### src/rtl/string_frame_sequencer.sv
// string_frame_sequencer: pulls PIXELS_PER_STRING GRB words per frame from the pixel FIFO,
// strobes each into the WS2812B string driver, then requests the latch blank.
// Define STRING_SEQ_UNDERRUN_FILL_EN to send black pixels instead of stalling on FIFO underrun.
module string_frame_sequencer #(
    parameter int PIXELS_PER_STRING = 150,
    parameter int FIFO_LATENCY      = 1,
    parameter int READY_HOLDOFF     = 2
) (
    input  logic        clk,
    input  logic        rst_n,
    input  logic        frame_start,
    input  logic [23:0] fifo_data,
    input  logic        fifo_empty,
    output logic        fifo_rd_en,
    output logic [23:0] pixel_data,
    output logic        pixel_data_valid,
    output logic        h_blank,
    input  logic        string_ready,
    output logic        busy,
    output logic        frame_done,
    output logic        frame_overrun,
    output logic        underrun
);
    typedef enum logic [1:0] {
        ST_IDLE      = 2'd0,
        ST_FETCH     = 2'd1,
        ST_WAIT_DATA = 2'd2,
        ST_LATCH     = 2'd3
    } state_t;

    localparam logic [9:0] LAST_PIXEL_C = 10'(PIXELS_PER_STRING - 1);
    localparam logic [1:0] FIFO_LAT_C   = 2'(FIFO_LATENCY);
    localparam logic [7:0] HOLDOFF_C    = 8'(READY_HOLDOFF);

    state_t      state_r, state_s;
    logic        pending_r, pending_s;
    logic [9:0]  count_r, count_s;
    logic [7:0]  holdoff_r, holdoff_s;
    logic [1:0]  wait_r, wait_s;
    logic        stall_seen_r, stall_seen_s;
    logic [23:0] pixel_data_r, pixel_data_s;
    logic        rd_en_r, rd_en_s;
    logic        valid_r, valid_s;
    logic        blank_r, blank_s;
    logic        busy_r, busy_s;
    logic        done_r, done_s;
    logic        overrun_r, overrun_s;
    logic        underrun_r, underrun_s;
    logic        eff_ready_s;
    logic        last_pixel_s;

    // The driver's ready lags our strobes, so it is ignored until the holdoff expires.
    assign eff_ready_s  = string_ready && (holdoff_r == 8'd0);
    assign last_pixel_s = (count_r == LAST_PIXEL_C);

    // Next-state, one-deep frame queue and request pulse generation
    always_comb begin
        state_s      = state_r;
        pending_s    = pending_r;
        count_s      = count_r;
        wait_s       = wait_r;
        stall_seen_s = stall_seen_r;
        pixel_data_s = pixel_data_r;
        busy_s       = busy_r;
        rd_en_s      = 1'b0;
        valid_s      = 1'b0;
        blank_s      = 1'b0;
        done_s       = 1'b0;
        overrun_s    = 1'b0;
        underrun_s   = 1'b0;
        if (holdoff_r != 8'd0) begin
            holdoff_s = holdoff_r - 8'd1;
        end else begin
            holdoff_s = 8'd0;
        end

        if ((state_r != ST_IDLE) && frame_start) begin
            if (pending_r) begin
                overrun_s = 1'b1;
            end else begin
                pending_s = 1'b1;
            end
        end else begin
            overrun_s = 1'b0;
        end

        case (state_r)
            ST_IDLE: begin
                // A start arriving alongside a queued one stays queued behind it.
                if (frame_start || pending_r) begin
                    pending_s    = pending_r && frame_start;
                    count_s      = 10'd0;
                    busy_s       = 1'b1;
                    stall_seen_s = 1'b0;
                    state_s      = ST_FETCH;
                end else begin
                    state_s = ST_IDLE;
                end
            end
            ST_FETCH: begin
                if (eff_ready_s && !fifo_empty) begin
                    rd_en_s      = 1'b1;
                    wait_s       = 2'd0;
                    stall_seen_s = 1'b0;
                    state_s      = ST_WAIT_DATA;
                end else if (eff_ready_s) begin
`ifdef STRING_SEQ_UNDERRUN_FILL_EN
                    underrun_s   = 1'b1;
                    pixel_data_s = 24'h000000;
                    valid_s      = 1'b1;
                    holdoff_s    = HOLDOFF_C;
                    count_s      = count_r + 10'd1;
                    if (last_pixel_s) begin
                        state_s = ST_LATCH;
                    end else begin
                        state_s = ST_FETCH;
                    end
`else
                    if (!stall_seen_r) begin
                        underrun_s   = 1'b1;
                        stall_seen_s = 1'b1;
                    end else begin
                        underrun_s = 1'b0;
                    end
`endif
                end else begin
                    state_s = ST_FETCH;
                end
            end
            ST_WAIT_DATA: begin
                if (wait_r == FIFO_LAT_C) begin
                    pixel_data_s = fifo_data;
                    valid_s      = 1'b1;
                    holdoff_s    = HOLDOFF_C;
                    count_s      = count_r + 10'd1;
                    if (last_pixel_s) begin
                        state_s = ST_LATCH;
                    end else begin
                        state_s = ST_FETCH;
                    end
                end else begin
                    wait_s = wait_r + 2'd1;
                end
            end
            ST_LATCH: begin
                if (eff_ready_s) begin
                    blank_s   = 1'b1;
                    done_s    = 1'b1;
                    busy_s    = 1'b0;
                    holdoff_s = HOLDOFF_C;
                    state_s   = ST_IDLE;
                end else begin
                    state_s = ST_LATCH;
                end
            end
            default: begin
                state_s = ST_IDLE;
            end
        endcase
    end

    // State and registered outputs; reset abandons any frame in flight
    always_ff @(posedge clk or negedge rst_n) begin
        if (!rst_n) begin
            state_r      <= ST_IDLE;
            pending_r    <= 1'b0;
            count_r      <= 10'd0;
            holdoff_r    <= 8'd0;
            wait_r       <= 2'd0;
            stall_seen_r <= 1'b0;
            pixel_data_r <= 24'h000000;
            rd_en_r      <= 1'b0;
            valid_r      <= 1'b0;
            blank_r      <= 1'b0;
            busy_r       <= 1'b0;
            done_r       <= 1'b0;
            overrun_r    <= 1'b0;
            underrun_r   <= 1'b0;
        end else begin
            state_r      <= state_s;
            pending_r    <= pending_s;
            count_r      <= count_s;
            holdoff_r    <= holdoff_s;
            wait_r       <= wait_s;
            stall_seen_r <= stall_seen_s;
            pixel_data_r <= pixel_data_s;
            rd_en_r      <= rd_en_s;
            valid_r      <= valid_s;
            blank_r      <= blank_s;
            busy_r       <= busy_s;
            done_r       <= done_s;
            overrun_r    <= overrun_s;
            underrun_r   <= underrun_s;
        end
    end

    assign fifo_rd_en       = rd_en_r;
    assign pixel_data       = pixel_data_r;
    assign pixel_data_valid = valid_r;
    assign h_blank          = blank_r;
    assign busy             = busy_r;
    assign frame_done       = done_r;
    assign frame_overrun    = overrun_r;
    assign underrun         = underrun_r;

endmodule
### config.mk
export PLATFORM = asap7
export DESIGN_NAME = string_frame_sequencer
export DESIGN_NICKNAME = d
export VERILOG_FILES = /design/src/rtl/string_frame_sequencer.sv
export SDC_FILE = /design/constraint.sdc
export NUM_CORES = 1
export LEC_CHECK = 0
export BUFFER_PORTS_ARGS = -buffer_cell BUFx2_ASAP7_75t_R
export CAP_MARGIN = 20
export CORE_MARGIN = 1
export CORE_UTILIZATION = 50
export CORNER = BC
export CTS_CLUSTER_SIZE = 8
export DETAILED_ROUTE_END_ITERATION = 7
export PLACE_DENSITY = 0.72
export SETUP_SLACK_MARGIN = 5.0
export SLEW_MARGIN = 5
export SYNTH_ARGS = -nofsm -noshare
export SYNTH_HDL_FRONTEND = slang
export SYNTH_SLANG_ARGS = --single-unit
### constraint.sdc
# times in ps, capacitances in fF
create_clock -name clk -period 340 [get_ports clk]
set_clock_uncertainty 10 [all_clocks]
set_input_delay 17 -clock clk [delete_from_list [all_inputs] [get_ports clk]]
set_output_delay 17 -clock clk [all_outputs]
set_load 5 [all_outputs]
; Word-level counts from Yosys, hierarchy flattened
; Cells that the tools add are included.
[classes]
add_sub_neg = 3
multipliers = 0
div_mod_pow = 0
order_cmp = 0
eq_ne = 12
shifts = 0
mux = 39
bitwise_logic = 0
reduce_logical = 20
[ops]
columns = op, count
row1 = $mux 8, 3
row2 = $mux 1, 21
row3 = $mux 10, 2
row4 = $pmux 10 s2, 1
row5 = $pmux 8 s2, 1
row6 = $mux 2, 7
row7 = $reduce_and 3->1, 4
row8 = $add 10x1->10 const B, 1
row9 = $eq 10x8->1 const B, 1
row10 = $ne 2x2->1 const B, 5
row11 = $reduce_bool 2->1, 5
row12 = $logic_not 8->1, 1
row13 = $pmux 2 s4, 1
row14 = $reduce_bool 8->1, 1
row15 = $sub 8x1->8 const B, 1
row16 = $ne 3x3->1 const B, 2
row17 = $eq 2x1->1 const B, 2
row18 = $eq 2x2->1 const B, 2
row19 = $logic_and 1x1->1, 4
row20 = $pmux 1 s2, 2
row21 = $pmux 2 s2, 1
row22 = $reduce_and 2->1, 2
row23 = $add 2x1->2 const B, 1
row24 = $logic_not 2->1, 1
row25 = 2 further kinds, 2
[totals]
reg_bits = 54
latch_bits = 0
ram_bits = 0
rom_bits = 0
output_inout_bits = 31
mem_count = 0

; Longest topological paths before layout
; Gate-level depths: netlist of run 1.
[logic_depth]
depth_word = 5
depth_mapped = 7

; Least setup slack after synthesis of run 1
; Ideal clock, no wire load.
[synth_timing]
path_kind = register to register
startpoint = register holdoff_r[0]
endpoint = register wait_r[0]
arrival_ps = 187.5
t_required_ps = 324.7
slack_ps = 137.2
path_stages_with_launch = 7
n_path_buf = 1
path_cell_list = DFFASRHQNx1 > AND5x2 > AND5x2 > AND3x1 > BUFx6f > AOI211x1 > AO21x2
[synth_via]
elab_chain_len = 5
[synth_rtl]
columns = item, line_no
row1 = from (decl), 38  ; logic [7:0] holdoff_r, holdoff_s;
row2 = from (signal assigned), 183  ; holdoff_r <= holdoff_s;
row3 = $logic_not 8->1, 53  ; assign eff_ready_s = string_ready && (holdoff_r == 8'd0);
row4 = $logic_and 1x1->1, 53
row5 = $logic_and 1x1->1, 101  ; if (eff_ready_s && !fifo_empty) begin
row6 = $ne 2x2->1 (no source line), n/a
row7 = $reduce_and 3->1 (no source line), n/a
row8 = to (signal assigned), 184  ; wait_r <= wait_s;
row9 = to (decl), 39  ; logic [1:0] wait_r, wait_s;
; Every way passes these cells.
; A chain may end at the register's enable or synchronous reset.

; Worst setup path after layout of run 1
[layout_timing]
startpoint = register state_r[0]
endpoint = register count_r[2]
[layout_via]
elab_chain_len = 3
[layout_rtl]
columns = item, line_no
row1 = from (decl), 35  ; state_t state_r, state_s;
row2 = from (signal assigned), 180  ; state_r <= state_s;
row3 = $eq 2x2->1 / $logic_not 2->1 (equally long branches), 87  ; case (state_r)
row4 = $ne 2x2->1 (no source line) / $reduce_bool 2->1 (equally long branches), n/a
row5 = $reduce_and 3->1 (no source line), n/a
row6 = to (signal assigned), 182  ; count_r <= count_s;
row7 = to (decl), 37  ; logic [9:0] count_r, count_s;
; Several ways; a longest one is shown, not always the timed one.

==> results of run 1 <==
layer usage:
layer  global-route usage  wire length (µm)  part of all wire  vias up
M1                      -                 -                 -     1091
M2                 0.1814               251              0.35     1532
M3                 0.1766               368              0.51      178
M4                0.02794                79              0.11       30
M5                0.02039                19             0.026        0
M6                      0                 0                 0        0
M7                      0                 0                 0        -
cells by family (layout without fill, tap and decap cells):
family / after synthesis / in the layout / synth area share
compound gates: 51 / 51 / 0.1470
xor+xnor: 6 / 6 / 0.02609
fa+ha+maj: 1 / 1 / 0.003557
buf+inv: 56 / 193 / 0.07905
flops: 54 / 54 / 0.5549
other cells: 1 / 54 / 0.001186
simple gates: 72 / 72 / 0.1881
cell type report:
type                    count  area (µm²)
fillers                   368       20.37
clock inverters             1      0.1021
clock buffers               7      0.6707
inverters                  46       2.012
multi-input cells         130       13.46
tie cells                  54       2.362
flip-flops and latches     54       20.47
repair buffers            139       10.16
well taps                  62       1.808
final timing paths:
kind / startpoint / end / cells past startpoint
setup / recovery: state_r[0] / count_r[2] / 6
hold / removal: rst_n / pixel_data[17] / 2
max in group asynchronous: rst_n / state_r[1] / 2
min in group clk: frame_start / pending_r / 4
hold reg to reg: busy / busy / 1
setup reg to reg: state_r[0] / count_r[2] / 6
cells in the mapped netlist, drive strengths merged, types with 3 or more instances:
| master | count |
|---|---|
| OR4 | 4 |
| AOI211 | 5 |
| OR3 | 4 |
| OAI21 | 3 |
| AND5 | 3 |
| NAND2 | 7 |
| XNOR2 | 5 |
| AND3 | 9 |
| AND2 | 32 |
| AO21 | 29 |
| DFFASRHQN | 54 |
| AND4 | 4 |
| OA21 | 9 |
| INV | 46 |
| OR2 | 3 |
| NOR2 | 5 |
| BUF | 10 |
through the flow:
step / std cells / power (mW) / instance area [µm²]
after floorplan: 294 / 0.7304 / 39.21
after global routing: 493 / 1.044 / 51.04
after CTS: 493 / 1.007 / 51.04
after detailed placement: 407 / 0.8222 / 44.59
after global placement: 407 / 0.8183 / 44.59
final: 493 / 1.009 / 51.04
worst max-delay path, cell delays in order (launching register included):
cell         delay, ps
DFFASRHQNx1         63
INVx1               16
OR4x1               46
BUFx3               35
OR3x1               26
NAND2x1              8
AND3x1              18
sequential cells by signal (all words and copies together), names as in the netlist, 2 cells and up:
signal	cells
count_r	10
holdoff_r	8
pixel_data	24
state_r	2
wait_r	2
power by group through the flow:
stage	combinational, mW	clock (mW)	sequential (mW)
global route	0.543	0.131	0.370
CTS	0.517	0.125	0.365
global placement	0.448	0	0.370
finish	0.521	0.123	0.365
floorplan	0.368	0	0.363
detailed placement	0.451	0	0.371
==> impl_metrics.py, run 1 <==
metrics = {
    "run_status": {
        "outcome": "finished, violations left",
        "failed_checks": "negative hold slack",
    },
    "clocking": {
        "clock_latency_ps": 43,
        "hold_buffers": 78,
        "cts-root-buf": "BUFx2",
        "cts.sinks": 54,
        "clk_path_buf_depth": 2,
        "clkTransAtPathRegs_ps": 35,
        "tritoncts": "done",
        "cts_setup_buffers": 0,
        "post_cts_resize_count": 0,
        "cts_made_buffers": 5,
        "htree_levels": 2,
    },
    "sta": {
        "slew_headroom": 0.4028,
        "hold_slack_ps": -0.3797,
        "fin_setup_tns_ps": 0,
        "worst_pin_slew_ps": 191.1,
        "finalHoldViolCount": 2,
        "finalWorstSetupSlack_ps": 101.8,
        "min_period_over_period": 0.7007,
        "slew_violations": 0,
        "finalSetupViolCount": 0,
        "rsz0062_at_grt": "no",
        "fmax_mhz": 4197,
        "period_minus_slack_ps": 238.2,
    },
    "placed_design": {
        "hpwl_um": 456.7,
        "pre_cts_slack_ps": 107.7,
        "routabilityCongestion": 0.4962,
        "port_buffers": 59,
    },
    "layout": {
        "drive_gt1_frac": 0.4733,
        "layout.nets": 459,
        "layout_common_cells": "BUFx2 (143), DFFASRHQNx1 (54), TIEHIx1 (54)",
        "area_growth_pct": 38.38,
        "final_util": 0.7148,
        "diodes": 0,
        "final_common_cell": "BUFx2",
    },
    "power": {
        "combPwrFrac": 0.516,
        "leakage_nw": 24.41,
        "vdd_drop_max_mv": 4.271,
        "switching_share": 0.3839,
        "seqPwrFrac": 0.362,
        "p_sw_mw": 0.3874,
        "p_per_area_nw_per_um2": 19770,
        "p_int_mw": 0.6217,
        "p_clk_frac": 0.122,
    },
    "drt": {
        "via_count": 2831,
        "ant_nets": 0,
        "drt_iter0_markers": 64,
        "drc": 0,
        "vias_per_cell": 5.742,
        "dr.pass1.iters": 3,
        "wl_per_cell_um": 1.458,
        "drt-total-wl_um": 719,
    },
    "floorplanning": {
        "io_pins": 60,
        "core_area_um2": 71.41,
        "row_count": 31,
        "die_y_um": 10.59,
        "die-area_um2": 112.1,
        "start_util": 0.5165,
        "die_w_um": 10.59,
    },
    "synth": {
        "synth.avg_cell_area_um2": 0.1531,
        "syn_area_um2": 36.89,
        "syn_inst": 241,
        "synth_top_area_frac": 0.5549,
        "synth_warnings": 1,
        "async_flop_share": 1.000,
        "ys_types": 32,
        "synth.largest_area_cell": "DFFASRHQNx1",
        "ys_seq_area_frac": 0.5549,
        "synth_area_leaders": "DFFASRHQNx1 (55%), AND2x2 (7.6%), AO21x1 (6.6%)",
        "ys_seq_elements": 54,
        "ys.flop_type": "DFFASRHQNx1",
    },
    "flow_run": {
        "cap_violations": 0,
    },
    "grt": {
        "track_usage": 0.08346,
        "grt_pass1_vias": 2723,
        "overflow": 0,
        "grt_pass1_wl_um": 1226,
        "grt_start_max_net_pins": 55,
    },
    "worst_setup_path": {
        "worstSetupPathType": "flop to flop",
        "startpoint_type": "flop",
        "required_ps": 360,
        "cp_max_fo": 25,
        "endpoint_kind": "flop",
        "r2r_slack_ps": 102,
        "cp_data_arrival_time_ps": 258,
    },
    "min_path": {
        "hp-class": "input pin to async pin",
    },
}
Note: power is estimated with default switching activity, not from simulation.
==> run 2: changes to the inputs <==
--- a/config.mk
+++ b/config.mk
@@ -5,6 +5,7 @@
 export SDC_FILE = /design/constraint.sdc
 export NUM_CORES = 1
 export LEC_CHECK = 0
+export ABC_AREA = 1
 export BUFFER_PORTS_ARGS = -buffer_cell BUFx2_ASAP7_75t_R
 export CAP_MARGIN = 20
 export CORE_MARGIN = 1
==> constraint.sdc (replaced) <==
# times in ps, capacitances in fF
create_clock -name clk -period 230 [get_ports clk]
set_clock_uncertainty 10 [all_clocks]
set_input_delay 11.5 -clock clk [delete_from_list [all_inputs] [get_ports clk]]
set_output_delay 11.5 -clock clk [all_outputs]
set_load 5 [all_outputs]
==> run 2 against run 1 <==
The run now ends clean. Sequential power grew 46%. Largest cell class unchanged. Hold slack improved by 2.3 ps. Cell count increased by 6.3%. Synthesized cell count up 8.7%. Total power rose by 41%. Register-to-register slack worse by 85 ps. Global-route usage increased by 0.27 points. Routed wire length rose by 9.3%. Clock power is 47% higher. Count of clock-buffer cells in the layout shrank 1. Non-clock buffer count grew 7. Flip-flop and latch count unchanged.
==> impl_metrics.py, run 2 <==
metrics = {
    "floorplanning": {
        "io_pins": 60,
        "die_w_um": 10.77,
        "die-area_um2": 116.0,
        "start_util": 0.5120,
        "die_y_um": 10.77,
        "core_area_um2": 75.12,
        "row_count": 32,
    },
    "synth": {
        "synth.largest_area_cell": "DFFASRHQNx1",
        "ys_seq_elements": 54,
        "ys_types": 32,
        "yosysMostFrequentCell": "DFFASRHQNx1",
        "synth.avg_cell_area_um2": 0.1468,
        "synth_warnings": 1,
        "ys.flop_type": "DFFASRHQNx1",
        "synthTopCellsByCount": "DFFASRHQNx1 (54), INVx1 (51), AND3x1 (33), AO21x1 (33), NOR2x1 (12)",
        "synth_area_leaders": "DFFASRHQNx1 (53%), AND3x1 (7.5%), AO21x1 (7.5%)",
        "syn_area_um2": 38.46,
        "async_flop_share": 1.000,
        "ys_seq_area_frac": 0.5322,
        "synth_top_area_frac": 0.5322,
        "syn_inst": 262,
    },
    "grt": {
        "grt-busiest-layer": "M2",
        "m2_usage": 0.1965,
        "use_m3": 0.1794,
        "grt_start_max_net_pins": 55,
        "overflow": 0,
        "grt_pass1_vias": 2913,
        "track_usage": 0.08617,
        "m4_usage": 0.02582,
        "grt_pass1_wl_um": 1291,
    },
    "placed_design": {
        "routabilityCongestion": 0.5182,
        "hpwl_um": 492.9,
        "port_buffers": 59,
    },
    "worst_setup_path": {
        "r2r_slack_ps": 17,
        "cp_cell_sequence": "NAND2x2, INVx2, OAI21x1, NAND2x2, AND3x4, NAND2x2, AND2x4, NOR2x2",
        "endpoint_kind": "flop",
        "r2r_cells": 8,
        "path_delay_family": "simple AND/OR/NAND/NOR gates",
        "cp_max_fo": 8,
        "cp_data_arrival_time_ps": 232,
        "worstSetupPathType": "flop to flop",
        "r2r-start": "state_r[0]",
        "crit_path_top_delay_cell": "DFFASRHQNx1",
        "crit_buf_inv": 1,
        "r2r-end": "count_r[6]",
        "required_ps": 249,
        "startpoint_type": "flop",
        "critPathMaxStageDelay_ps": 66,
        "cp_common_cell": "NAND2x2",
    },
    "clocking": {
        "cts_made_buffers": 5,
        "htree_levels": 2,
        "cts-root-buf": "BUFx2",
        "clock_latency_ps": 43,
        "clkTransAtPathRegs_ps": 37,
        "cts.sinks": 54,
        "tritoncts": "done",
        "clk_path_buf_depth": 2,
    },
    "drt": {
        "dr.pass1.iters": 3,
        "drc": 0,
        "drt_iter0_markers": 73,
        "wl_m3_um": 394,
        "wl_per_cell_um": 1.500,
        "ant_nets": 0,
        "drt-m2-wl_um": 272,
        "via_count": 2987,
        "vias_per_cell": 5.700,
        "m4_length_um": 99,
        "drt-total-wl_um": 786,
    },
    "sta": {
        "slew_violations": 0,
        "finalHoldViolCount": 0,
        "finalSetupViolCount": 0,
        "fmax_mhz": 4697,
        "min_period_over_period": 0.9256,
        "rsz0062_at_grt": "no",
        "worst_pin_slew_ps": 185.9,
        "period_minus_slack_ps": 212.9,
        "slew_headroom": 0.4191,
        "fin_setup_tns_ps": 0,
    },
    "layout": {
        "final_util": 0.7129,
        "drive_gt1_frac": 0.4043,
        "diodes": 0,
        "layout_common_cells": "BUFx2 (148), DFFASRHQNx1 (54), TIEHIx1 (54)",
        "final_common_cell": "BUFx2",
        "fillers": 369,
        "area_growth_pct": 39.23,
        "largest_reg_flops": 24,
        "layout.nets": 488,
    },
    "power": {
        "vdd_drop_max_mv": 5.846,
        "p_per_area_nw_per_um2": 26520,
        "leakage_nw": 26.35,
    },
    "flow_run": {
        "cap_violations": 0,
    },
    "min_path": {
        "hp-class": "input pin to async pin",
    },
    "run_status": {
        "outcome": "finished, final reports clean",
    },
}
[run 2: cell count changes in the layout (fill, tap and decap cells not counted), moves of 5 or more]
cell / delta
AND2x2: -26
AND3x1: +24
NOR2x1: +7
AO21x1: +5
AOI21x1: +5
BUFx2: +5
INVx1: +5
OA21x2: -5
[run 2: report_power, final]
part | total [mW] | internal, mW | switching, mW
sequential | 0.534 | 0.464 | 0.0700
clock | 0.181 | 0.0664 | 0.115
combinational | 0.705 | 0.289 | 0.416
total | 1.42 | 0.819 | 0.601
[run 2: layer usage]
metal,vias to the layer above,part of all wire
M7,-,0
M6,0,0
M5,0,0.025
M4,27,0.13
M3,201,0.50
M2,1585,0.35
M1,1174,-
[run 2: per-stage QoR]
step,hold WS [ps],cells,setup WS (ps),power (mW),cell area (µm²)
after detailed placement,18.67,432,24.59,1.214,46.66
after global routing,2.992,524,10.23,1.469,53.55
after floorplan,-15.40,315,33.23,1.064,40.78
after global placement,18.35,432,26.72,1.208,46.66
after CTS,0.1634,522,17.22,1.418,53.41
final,1.896,524,17.12,1.420,53.55
[run 2: worst reg2reg max path: cells and delay by family (launching register included)]
| family | cells | stage delay (ps) |
|---|---|---|
| buffers and inverters | 1 | 8 |
| AND/OR/NAND/NOR | 6 | 98 |
| AO/OA/AOI/OAI | 1 | 18 |
| flip-flops | 1 | 66 |
[run 2: cells by family (layout without fill, tap and decap cells)]
group / count (synthesis) / count (layout) / share of synthesized area
AOI/OAI and AO/OA: 54 / 54 / 0.1414
xor gates and xnor gates: 5 / 5 / 0.02085
adders and majority gates: 1 / 1 / 0.003412
buffers and inverters: 63 / 208 / 0.08074
DFF: 54 / 54 / 0.5322
other: 1 / 54 / 0.001137
and+or+nand+nor: 84 / 84 / 0.2202
[run 2: worst max path at each step]
stage | from | endpoint | slack (ps) | cells past startpoint
floorplan | state_r[0] | count_r[6] | 33 | 8
global placement | state_r[0] | count_r[6] | 27 | 8
detailed placement | state_r[0] | count_r[6] | 25 | 8
CTS | state_r[0] | count_r[6] | 17 | 8
global route | state_r[0] | count_r[6] | 10 | 8
finish | state_r[0] | count_r[6] | 17 | 8
[run 2: repair_timing]
action                    4_1_cts  5_1_grt
resized for setup               0        0
hold endpoints to repair       93        8
hold buffers                   82        2
setup buffers                   0        0
[run 2: final cells by class]
cell class	count	area (µm²)	area share
clock buffers	6	0.5978	0.01116
clock inverters	2	0.1750	0.003267
inverters	54	2.435	0.04547
multi-input cells	144	14.84	0.2772
flip-flops and latches	54	20.47	0.3822
well taps	64	1.866	0.03485
tie cells	54	2.362	0.04411
repair buffers	146	10.80	0.2017
==> run 3: changes to the inputs <==
--- a/config.mk
+++ b/config.mk
@@ -8,12 +8,14 @@
 export ABC_AREA = 1
 export BUFFER_PORTS_ARGS = -buffer_cell BUFx2_ASAP7_75t_R
 export CAP_MARGIN = 20
+export CELL_PAD_IN_SITES_DETAIL_PLACEMENT = 1
+export CELL_PAD_IN_SITES_GLOBAL_PLACEMENT = 1
 export CORE_MARGIN = 1
-export CORE_UTILIZATION = 50
+export CORE_UTILIZATION = 44
 export CORNER = BC
 export CTS_CLUSTER_SIZE = 8
 export DETAILED_ROUTE_END_ITERATION = 7
-export PLACE_DENSITY = 0.72
+export PLACE_DENSITY = 0.78
 export SETUP_SLACK_MARGIN = 5.0
 export SLEW_MARGIN = 5
 export SYNTH_ARGS = -nofsm -noshare
==> run 3 against run 2 <==
Critical path depth fell by 2. Worst setup slack worse by 4.7 ps. Total power down 1.1%. Global-route usage up 0.41 points. Hold slack got worse by 0.087 ps. Sequential share of layout area is 0.59 points higher. Utilization fell by 9.4 points. Maximum frequency shrank 2.2%. Largest cell class unchanged.
==> impl_metrics.py, run 3 (synthesis gave the netlist of run 2 again) <==
metrics = {
    "run_status": {
        "outcome": "finished, final reports clean",
    },
    "layout": {
        "diodes": 0,
        "drive_gt1_frac": 0.3898,
        "layout.nets": 478,
        "layout_common_cells": "BUFx2 (136), DFFASRHQNx1 (54), TIEHIx1 (54)",
        "area_growth_pct": 37.11,
        "largest_reg_flops": 24,
        "final_common_cell": "BUFx2",
    },
    "grt": {
        "track_usage": 0.09029,
        "grt_start_max_net_pins": 32,
        "grt_pass1_wl_um": 1476,
        "grt_pass1_vias": 3060,
        "overflow": 0,
        "grt-busiest-layer": "M3",
        "use_m3": 0.2005,
        "m4_usage": 0.02152,
        "m2_usage": 0.1958,
    },
    "sta": {
        "fin_setup_tns_ps": 0,
        "fmax_mhz": 4595,
        "finalHoldViolCount": 0,
        "rsz0062_at_grt": "no",
        "worst_pin_slew_ps": 101.5,
        "period_minus_slack_ps": 217.6,
        "slew_violations": 0,
        "min_period_over_period": 0.9461,
        "slew_headroom": 0.6829,
        "finalSetupViolCount": 0,
    },
    "worst_setup_path": {
        "r2r_cells": 6,
        "startpoint_type": "flop",
        "r2r-end": "wait_r[0]",
        "crit_path_start": "state_r[1]",
        "r2r-start": "state_r[1]",
        "crit_path_top_delay_cell": "DFFASRHQNx1",
        "worstSetupPathType": "flop to flop",
        "cp_data_arrival_time_ps": 235,
        "crit_end": "wait_r[0]",
        "required_ps": 248,
        "critPathMaxStageDelay_ps": 65,
        "cp_cell_sequence": "NOR2x2, BUFx3, INVx1, NOR2x1, AO21x1, OAI21x1",
        "cp_max_fo": 31,
        "endpoint_kind": "flop",
        "r2r_slack_ps": 12,
    },
    "clocking": {
        "clock_latency_ps": 42,
        "cts_made_buffers": 5,
        "tritoncts": "done",
        "htree_levels": 2,
        "cts-root-buf": "BUFx2",
        "cts.sinks": 54,
        "clkTransAtPathRegs_ps": 34,
        "clk_path_buf_depth": 2,
    },
    "floorplanning": {
        "io_pins": 60,
        "die-area_um2": 128.8,
        "die_y_um": 11.35,
        "die_w_um": 11.35,
        "row_count": 34,
        "start_util": 0.4511,
        "core_area_um2": 85.26,
    },
    "drt": {
        "via_count": 3056,
        "drt_iter0_markers": 88,
        "wl_per_cell_um": 1.754,
        "dr.pass1.iters": 4,
        "drt-total-wl_um": 907,
        "drc": 0,
        "vias_per_cell": 5.911,
        "ant_nets": 0,
    },
    "placed_design": {
        "routabilityCongestion": 0.5106,
        "hpwl_um": 567.9,
        "port_buffers": 59,
    },
    "power": {
        "vdd_drop_max_mv": 6.752,
        "leakage_nw": 25.14,
        "power.total_mw": 1.404,
        "p_per_area_nw_per_um2": 26630,
    },
    "flow_run": {
        "cap_violations": 0,
    },
    "min_path": {
        "hp-class": "input pin to flop",
        "hold_depth": 5,
    },
}
==> run 3: cell types whose count changed in the layout (fill, tap and decap cells not counted) <==
cell | previous run | this run
BUFx12 | 1 | 0
BUFx2 | 148 | 136
BUFx3 | 1 | 4
INVx3 | 1 | 0
INVx4 | 1 | 2
INVx5 | 1 | 0
==> run 3: power breakdown <==
part	leakage, nW	switching, mW	internal (mW)
clock network	0.326	0.108	0.0385
logic	19.0	0.427	0.297
registers	5.77	0.0716	0.463
==> run 3: layer usage <==
metal	vias up	wire length, µm
M4	31	71
M3	170	472
M2	1702	336
M6	0	0
M7	-	0
M5	0	26
M1	1153	-
==> run 3: timing repair <==
| item | CTS | global route |
|---|---|---|
| resized for setup | 0 | 0 |
| hold buffers | 66 | 5 |
| setup buffers | 2 | 0 |
| hold endpoints to repair | 68 | 5 |
| setup endpoints to repair | 2 | 0 |
==> run 3: worst max-delay path, delay by kind of cell (launching register included) <==
kind | cells | cell delay, ps
flops | 1 | 65
buf+inv | 2 | 55
compound gates | 2 | 35
simple gates | 2 | 33
==> run 3: how the worst min path moves through the flow <==
stage                              from              to
after floorplan                   rst_n            busy
after global placement      frame_start   frame_overrun
after detailed placement     fifo_empty        underrun
after CTS                 fifo_data[22]  pixel_data[22]
after global routing       fifo_data[0]   pixel_data[0]
final                      fifo_data[0]   pixel_data[0]
==> run 3: metrics by stage <==
stage | hold WS [ps] | setup slack (ps) | area (µm²) | utilization | instances
finish | 1.809 | 12.39 | 52.74 | 0.6185 | 517
global route | 0.1632 | 5.047 | 52.74 | 0.6185 | 517
CTS | 0.2551 | 12.03 | 52.37 | 0.6142 | 512
detailed placement | 18.15 | 11.30 | 46.80 | 0.5489 | 437
global placement | 18.22 | 16.94 | 46.80 | 0.5489 | 437
floorplan | -15.40 | 33.23 | 40.78 | - | 315
==> run 3: layout make-up <==
class	instances	area [µm²]
Fill cell	696	32.53
Clock inverter	1	0.08748
Inverter	54	2.435
Tap cell	68	1.983
Tie cell	54	2.362
Sequential cell	54	20.47
Multi-Input combinational cell	144	14.84
Clock buffer	6	0.4374
Timing Repair Buffer	136	10.12
